--- src/rtl/div8_restoring.sv ---
// Sequential restoring unsigned divider: one quotient bit per cycle, using a
// borrow-in subtractor stage to form the trial difference of each iteration.

module div8_sub_stage #(
   parameter int WIDTH = 8
) (
   input  logic [WIDTH-1:0] a,
   input  logic [WIDTH-1:0] b,
   input  logic             borrow_in,
   output logic [WIDTH-1:0] diff,
   output logic             borrow_out
);

   // borrow_out set means a < b + borrow_in
   assign {borrow_out, diff} = {1'b0, a} - {1'b0, b} - {{WIDTH{1'b0}}, borrow_in};

endmodule

module div8_restoring #(
   parameter int WIDTH = 8
) (
   input  logic             CLK,
   input  logic             RESETN,
   input  logic             VALID_IN,
   output logic             READY_IN,
   input  logic [WIDTH-1:0] DIVIDEND,
   input  logic [WIDTH-1:0] DIVISOR,
   output logic             VALID_OUT,
   input  logic             READY_OUT,
   output logic [WIDTH-1:0] QUOTIENT,
   output logic [WIDTH-1:0] REMAINDER,
   output logic             DIV0
);

   localparam int CW = $clog2(WIDTH);
   localparam logic [CW-1:0] LAST = CW'(WIDTH - 1);

   typedef enum logic [1:0] {
      ST_IDLE = 2'd0,
      ST_RUN  = 2'd1,
      ST_DONE = 2'd2
   } state_t;

   state_t           state_r;
   state_t           state_next_s;
   logic             accept_s;
   logic             last_s;
   logic [CW-1:0]    count_r;
   logic [WIDTH-1:0] divisor_r;
   logic [WIDTH-1:0] q_r;
   logic [WIDTH-1:0] r_r;
   logic [WIDTH-1:0] quotient_r;
   logic [WIDTH-1:0] remainder_r;
   logic             div0_r;
   logic             valid_out_r;
   logic             ready_in_r;
   logic [WIDTH:0]   t_s;
   logic [WIDTH-1:0] diff_s;
   logic             borrow_s;
   logic             ge_s;
   logic [WIDTH-1:0] r_next_s;
   logic [WIDTH-1:0] q_next_s;

   assign t_s = {r_r, q_r[WIDTH-1]};

   div8_sub_stage #(.WIDTH(WIDTH)) u_sub (
      .a          (t_s[WIDTH-1:0]),
      .b          (divisor_r),
      .borrow_in  (1'b0),
      .diff       (diff_s),
      .borrow_out (borrow_s)
   );

   // A carry out of the shifted remainder always dominates the divisor
   assign ge_s     = t_s[WIDTH] | ~borrow_s;
   assign r_next_s = ge_s ? diff_s : t_s[WIDTH-1:0];
   assign q_next_s = {q_r[WIDTH-2:0], ge_s};

   // Next-state decode and transaction events
   always_comb begin
      state_next_s = state_r;
      accept_s     = 1'b0;
      last_s       = 1'b0;
      case (state_r)
         ST_IDLE: begin
            if (VALID_IN) begin
               accept_s     = 1'b1;
               state_next_s = (DIVISOR == {WIDTH{1'b0}}) ? ST_DONE : ST_RUN;
            end else begin
               state_next_s = ST_IDLE;
            end
         end
         ST_RUN: begin
            if (count_r == LAST) begin
               last_s       = 1'b1;
               state_next_s = ST_DONE;
            end else begin
               state_next_s = ST_RUN;
            end
         end
         ST_DONE: begin
            if (READY_OUT) begin
               state_next_s = ST_IDLE;
            end else begin
               state_next_s = ST_DONE;
            end
         end
         default: begin
            state_next_s = ST_IDLE;
         end
      endcase
   end

   // State register
   always_ff @(posedge CLK or negedge RESETN) begin
      if (!RESETN) begin
         state_r <= ST_IDLE;
      end else begin
         state_r <= state_next_s;
      end
   end

   // Iteration datapath, result registers and registered handshake outputs
   always_ff @(posedge CLK or negedge RESETN) begin
      if (!RESETN) begin
         count_r     <= {CW{1'b0}};
         divisor_r   <= {WIDTH{1'b0}};
         q_r         <= {WIDTH{1'b0}};
         r_r         <= {WIDTH{1'b0}};
         quotient_r  <= {WIDTH{1'b0}};
         remainder_r <= {WIDTH{1'b0}};
         div0_r      <= 1'b0;
         valid_out_r <= 1'b0;
         ready_in_r  <= 1'b1;
      end else begin
         valid_out_r <= (state_next_s == ST_DONE);
         ready_in_r  <= (state_next_s == ST_IDLE);
         if (accept_s) begin
            divisor_r <= DIVISOR;
            q_r       <= DIVIDEND;
            r_r       <= {WIDTH{1'b0}};
            count_r   <= {CW{1'b0}};
            if (DIVISOR == {WIDTH{1'b0}}) begin
               quotient_r  <= {WIDTH{1'b1}};
               remainder_r <= DIVIDEND;
               div0_r      <= 1'b1;
            end else begin
               div0_r      <= 1'b0;
            end
         end else if (state_r == ST_RUN) begin
            q_r     <= q_next_s;
            r_r     <= r_next_s;
            count_r <= count_r + CW'(1);
            if (last_s) begin
               quotient_r  <= q_next_s;
               remainder_r <= r_next_s;
            end
         end
      end
   end

   assign READY_IN  = ready_in_r;
   assign VALID_OUT = valid_out_r;
   assign QUOTIENT  = quotient_r;
   assign REMAINDER = remainder_r;
   assign DIV0      = div0_r;

endmodule

--- config.mk ---
export PLATFORM = asap7
export DESIGN_NAME = div8_restoring
export DESIGN_NICKNAME = d
export VERILOG_FILES = /design/src/rtl/div8_restoring.sv
export SDC_FILE = /design/constraint.sdc
export NUM_CORES = 1
export LEC_CHECK = 0
export ABC_CLOCK_PERIOD_IN_PS = 280
export BUFFER_PORTS_ARGS = -buffer_cell BUFx2_ASAP7_75t_R
export CORE_MARGIN = 1
export CORE_UTILIZATION = 30
export CORNER = BC
export DETAILED_ROUTE_END_ITERATION = 8
export SYNTH_ARGS = -nofsm -noshare
export SYNTH_HDL_FRONTEND = slang
export SYNTH_SLANG_ARGS = --single-unit
--- constraint.sdc ---
# times in ps, capacitances in fF
create_clock -name CLK -period 280 [get_ports CLK]
set_input_delay 56 -clock CLK [delete_from_list [all_inputs] [get_ports CLK]]
set_output_delay 56 -clock CLK [all_outputs]
set_load 1 [all_outputs]
==> flow_summary.toml, run 1 <==
[setup_path]
cp.required_ps = 310
critPathCaptureType = "register"
worst_setup_path_start_kind = "register"
critical_path_class = "register to register"
arrival_ps = 295
worstPathMaxFanout = 21

[run]
cap_violations = 0

[die]
ios = 39
die_y_um = 13.5
die_w_um = 13.5
dieArea_um2 = 183
core_um2 = 130
rows = 42
start_util_pct = 30.6

[grt]
grt_overflow_total = 0
grt_max_degree = 24
grt_pass1_wl_mm = 1.34
track_usage_pct = 5.81
grt_pass1_vias = 2787

[cells_and_area]
regArea_um2 = 17.8
fill_cells = 638
diodes = 0
multi_input_area_um2 = 18.8
fin_nets = 389
area_growth_pct = 18.7
layout.cells.non_filler = 452
layout-drive-gt1-share_pct = 29.6

[sta]
worstMarginPinSlew_ps = 85.3
rsz0062_at_grt = "no"
maxSlewHeadroom_pct = 73.4
slew_viol_final = 0
setup_tns_ps = 0
period_needed_ps = 266
setup_viol = 0
hold_viol_final = 0
finalClockSkew_ps = 3.16
period_share_pct = 94.9
clock.fmax_mhz = 3760

[logic_synthesis]
synth.area.top_cells = "DFFASRHQNx1 45%, AO21x1 6.8%, INVx1 4.5%, AND2x2 3.9%, AOI22x1 3.3%"
synth-seq-cells = 47
synth_cell_types = 36
yosys_warnings = 1
netlist_area_um2 = 39.9
async_reset_ff_share_pct = 100
dominantRegCellSynth = "DFFASRHQNx1"
synth_top_area_share_pct = 44.7
postSynthCellCount = 281
yosysMostFrequentCell = "DFFASRHQNx1"
synth-seq-area-share_pct = 44.7
synth_common_cells = "47 x DFFASRHQNx1, 41 x INVx1, 31 x AO21x1"
synth_top_cell_by_area = "DFFASRHQNx1"
syn_area_per_cell_um2 = 0.142

[drt]
wl_per_cell_um = 1.82
drt_iter0_markers = 101
drt_first_pass_iters = 4
drc = 0
ant_nets = 0
drt-vias-per-instance = 6.30
vias = 2846
wirelength_um = 824

[cts]
cts_sinks = 47
cts_root_buf = "BUFx4"
clk_latency_ps = 44
post_cts_resized = 0
cts_setup_buffers = 0
clkTransAtPathRegs_ps = 20
cts_buffer_depth = 2
htreeDepth = 2
cts_tree = "built"
postCtsHoldBufs = 0
numCtsBuffers = 5

[status]
run_status = "finished, final reports clean"

[pwr]
ir_drop_v = 0.00832
powerDensity_mw_per_mm2 = 38800
leakagePower_nw = 23.4

[min_path]
hold_path_class = "primary input to asynchronous set/reset pin"

[placed_design]
post-dp-hpwl_um = 635
finalWeightedCongestion = 0.536
portBuffers = 38
place_inst = 445
==> worst max-delay path, cell delays in order (launching register included) <==
cell and delay [ps]:
DFFASRHQNx1 45, INVx1 11, AND2x2 17, FAx1 20, MAJx2 27, OA211x2 26, OA31x2 39, AND3x1 25
OR3x1 24, AOI22x1 11
==> kinds of logic after synthesis <==
| kind of cell | Yosys count | synth area share [%] |
|---|---|---|
| other | 1 | 0.110 |
| buffers and inverters | 57 | 8.11 |
| AO/OA/AOI/OAI | 85 | 23.9 |
| AND/OR/NAND/NOR | 74 | 16.6 |
| adder cells (fa/ha/maj) | 6 | 2.16 |
| XOR/XNOR | 11 | 4.50 |
| flip-flops | 47 | 44.7 |
==> layer usage <==
metal / track usage [%] / part of all wire (%) / up-vias / wire (um)
M1: - / - / 1077 / -
M2: 12.3 / 37 / 1591 / 302
M3: 12.2 / 51 / 140 / 424
M4: 1.74 / 7.0 / 36 / 58
M5: 1.96 / 4.6 / 2 / 38
M6: 0 / 0.12 / 0 / 1
M7: 0 / 0 / - / 0
==> flip-flops by register name, indices dropped and copies added (netlist names) <==
register	flops
divisor_r	8
QUOTIENT	8
q_r	8
count_r	3
READY_IN	1
DIV0	1
state_r	2
r_r	8
REMAINDER	8
==> placed cells by master, fill, tap and decap left out, types with 2 or more instances in the layout <==
cell and count:
AO21x1 31, OAI21x1 4, AND3x1 11, OR3x1 15
AOI21x1 8, BUFx2 38, AO22x1 2, MAJx2 5
AND2x2 18, OA211x2 4, NAND2x1 13, INVx1 41
AO221x1 3, TIEHIx1 47, INVx2 3, BUFx4 5
AOI22x1 9, OR4x1 2, XNOR2x2 5, DFFASRHQNx1 47
AO32x1 10, XOR2x2 4, OA21x2 10, XNOR2x1 2
OR2x2 2, AND4x1 2, BUFx3 8, NOR2x1 9
OA31x2 2
==> metrics by stage <==
| stage | area [um2] | total power [mW] | setup slack (ps) | hold slack, ps | util (%) |
|---|---|---|---|---|---|
| after floorplan | 41.9 | 1.58 | 33.2 | 30.2 | - |
| after global placement | 46.7 | 1.72 | 20.9 | 38.0 | 35.8 |
| after detailed placement | 46.7 | 1.72 | 19.8 | 38.2 | 35.8 |
| after CTS | 47.4 | 1.85 | 16.8 | 18.8 | 36.3 |
| after global routing | 47.4 | 1.91 | 9.48 | 17.3 | 36.3 |
| final | 47.4 | 1.84 | 14.3 | 18.7 | 36.3 |
==> report_power, final <==
part	switching, mW	internal [mW]
logic	0.550	0.611
clock network	0.0839	0.0474
registers	0.118	0.428
total	0.753	1.09
==> path summary, 6_finish.rpt <==
| check | from | endpoint | slack (ps) | depth (start not counted) |
|---|---|---|---|---|
| min | RESETN | q_r[4] | 19 | 1 |
| max | divisor_r[0] | REMAINDER[0] | 14 | 9 |
| max in group asynchronous | RESETN | divisor_r[2] | 210 | 2 |
| max reg2reg | divisor_r[0] | REMAINDER[0] | 14 | 9 |
| min in group CLK | DIVISOR[3] | divisor_r[3] | 25 | 2 |
| min reg2reg | q_r[5] | QUOTIENT[6] | 37 | 1 |
==> final cells by class <==
cell class              count  share of cell area [%]
clock buffers               5                    1.08
inverters                  44                    4.16
tie cells                  47                    4.34
flip-flops and latches     47                    37.6
clock inverters             2                   0.339
well taps                  84                    5.17
multi-input cells         176                    39.7
repair buffers             47                    7.63
Note: power is estimated with default switching activity, not from simulation.
==> run 2, diff against run 1 <==
Settings changed: ABC_CLOCK_PERIOD_IN_PS 280 to 290.
Clock period 280 ps to 290 ps, I/O delays scaled along.
==> run 2 against run 1 <==
  * Clock power grew 20%
  * Fmax down 2.0%
  * Total power is 1.8% lower
  * Cell area up 0.22%
  * Global-route usage shrank 0.12 points
  * Worst hold slack better by 8.4 ps
==> flow_summary.toml, run 2 (synthesis gave the netlist of run 1 again) <==
[setup_path]
path_cells = "INVx1 -> AND2x2 -> FAx1 -> MAJx2 -> OA211x2 -> OA31x2 -> AND3x1 -> OR3x1 -> AOI22x1"
cp.buffers_inverters = 1
cp_slowest_stage_delay_ps = 45
cp_slowest_cell = "DFFASRHQNx1"
critPathCaptureType = "register"
cp_top_family = "compound AO/OA/AOI/OAI gates"
worstPathMaxFanout = 21
critical_path_class = "register to register"
worst_setup_path_start_kind = "register"
cp.required_ps = 320
arrival_ps = 302

[sta]
slew_viol_final = 0
rsz0062_at_grt = "no"
worstMarginPinSlew_ps = 120
clock.fmax_mhz = 3690
fin_hold_ws_ps = 27.2
maxSlewHeadroom_pct = 62.5
setup_tns_ps = 0
period_needed_ps = 271
setup_viol = 0
hold_viol_final = 0
period_share_pct = 93.5
worst_slack_ps = 18.8
finalClockSkew_ps = 2.79

[grt]
grt_pass1_vias = 2707
grt_overflow_total = 0
track_usage_pct = 5.68
grt_pass1_wl_mm = 1.33
grt_max_degree = 37

[drt]
drt-vias-per-instance = 6.33
drt_first_pass_iters = 4
vias = 2855
wl_per_cell_um = 1.82
ant_nets = 0
wl_m3_um = 424
top_layer = "M5"
wl_m2_um = 307
drt_iter0_markers = 69
wirelength_um = 821
drc = 0
route.m4.wl_um = 61

[cells_and_area]
layout-drive-gt1-share_pct = 29.4
fin_nets = 388
layout.cells.non_filler = 451
diodes = 0
final_cell_mix = "47 x DFFASRHQNx1, 47 x TIEHIx1, 41 x INVx1"
area_growth_pct = 19.0

[die]
ios = 39
rows = 42
dieArea_um2 = 183
start_util_pct = 30.6
die_y_um = 13.5
die_w_um = 13.5
core_um2 = 130

[cts]
cts_setup_buffers = 0
post_cts_resized = 0
postCtsHoldBufs = 0
cts_tree = "built"
clk_latency_ps = 43
cts_root_buf = "BUFx4"
cts_buffer_depth = 2
cts_sinks = 47
clkTransAtPathRegs_ps = 19
htreeDepth = 2
numCtsBuffers = 5

[placed_design]
post-dp-hpwl_um = 631
portBuffers = 38
place_inst = 444
pre_cts_ws_ps = 23.5
finalWeightedCongestion = 0.528

[pwr]
leakagePower_nw = 23.5
powerDensity_mw_per_mm2 = 38000
p_total_mw = 1.81
ir_drop_v = 0.00633

[status]
run_status = "finished, final reports clean"

[run]
cap_violations = 0

[min_path]
hold_path_class = "primary input to register"
[run 2: changes by cell type in the layout (fill, tap and decap cells not counted)]
cell,delta
INVx4,-1
INVx3,-1
BUFx12,+1
BUFx6f,-1
BUFx8,+1
[run 2: layer usage]
metal  vias to the layer above  track usage (%)
M1                        1075                -
M5                           0             1.39
M6                           0                0
M2                        1596             12.8
M7                           -                0
M3                         150             12.0
M4                          34             1.39
[run 2: where the power goes]
part	internal (mW)	total (mW)	switching (mW)
Sequential	0.414	0.530	0.116
Clock	0.0802	0.157	0.0765
Combinational	0.586	1.12	0.533
[run 2: layout make-up]
| class | instances | area (um2) |
|---|---|---|
| timing repair buffer | 46 | 3.47 |
| fill | 661 | 83.0 |
| tie | 47 | 2.06 |
| multi-input combinational | 176 | 18.8 |
| tap | 84 | 2.45 |
| clock buffer | 7 | 0.919 |
| inverter | 44 | 1.97 |
| sequential | 47 | 17.8 |
[run 2: path summary, 6_finish.rpt]
kind                               from      endpoint  slack (ps)  depth (start not counted)
max in group asynchronous        RESETN        r_r[0]         190                          2
setup reg to reg           divisor_r[0]  REMAINDER[0]          19                          9
hold / removal               DIVISOR[3]  divisor_r[3]          27                          2
hold reg to reg                  q_r[1]   QUOTIENT[2]          38                          1
setup / recovery           divisor_r[0]  REMAINDER[0]          19                          9
min in group asynchronous        RESETN   QUOTIENT[5]          34                          1
[run 2: per-stage QoR]
step | instance area, um2 | util (%)
6_report | 47.5 | 36.4
5_1_grt | 47.5 | 36.4
4_1_cts | 47.5 | 36.4
3_5_place_dp | 46.6 | 35.7
3_3_place_gp | 46.6 | 35.7
2_1_floorplan | 41.9 | -
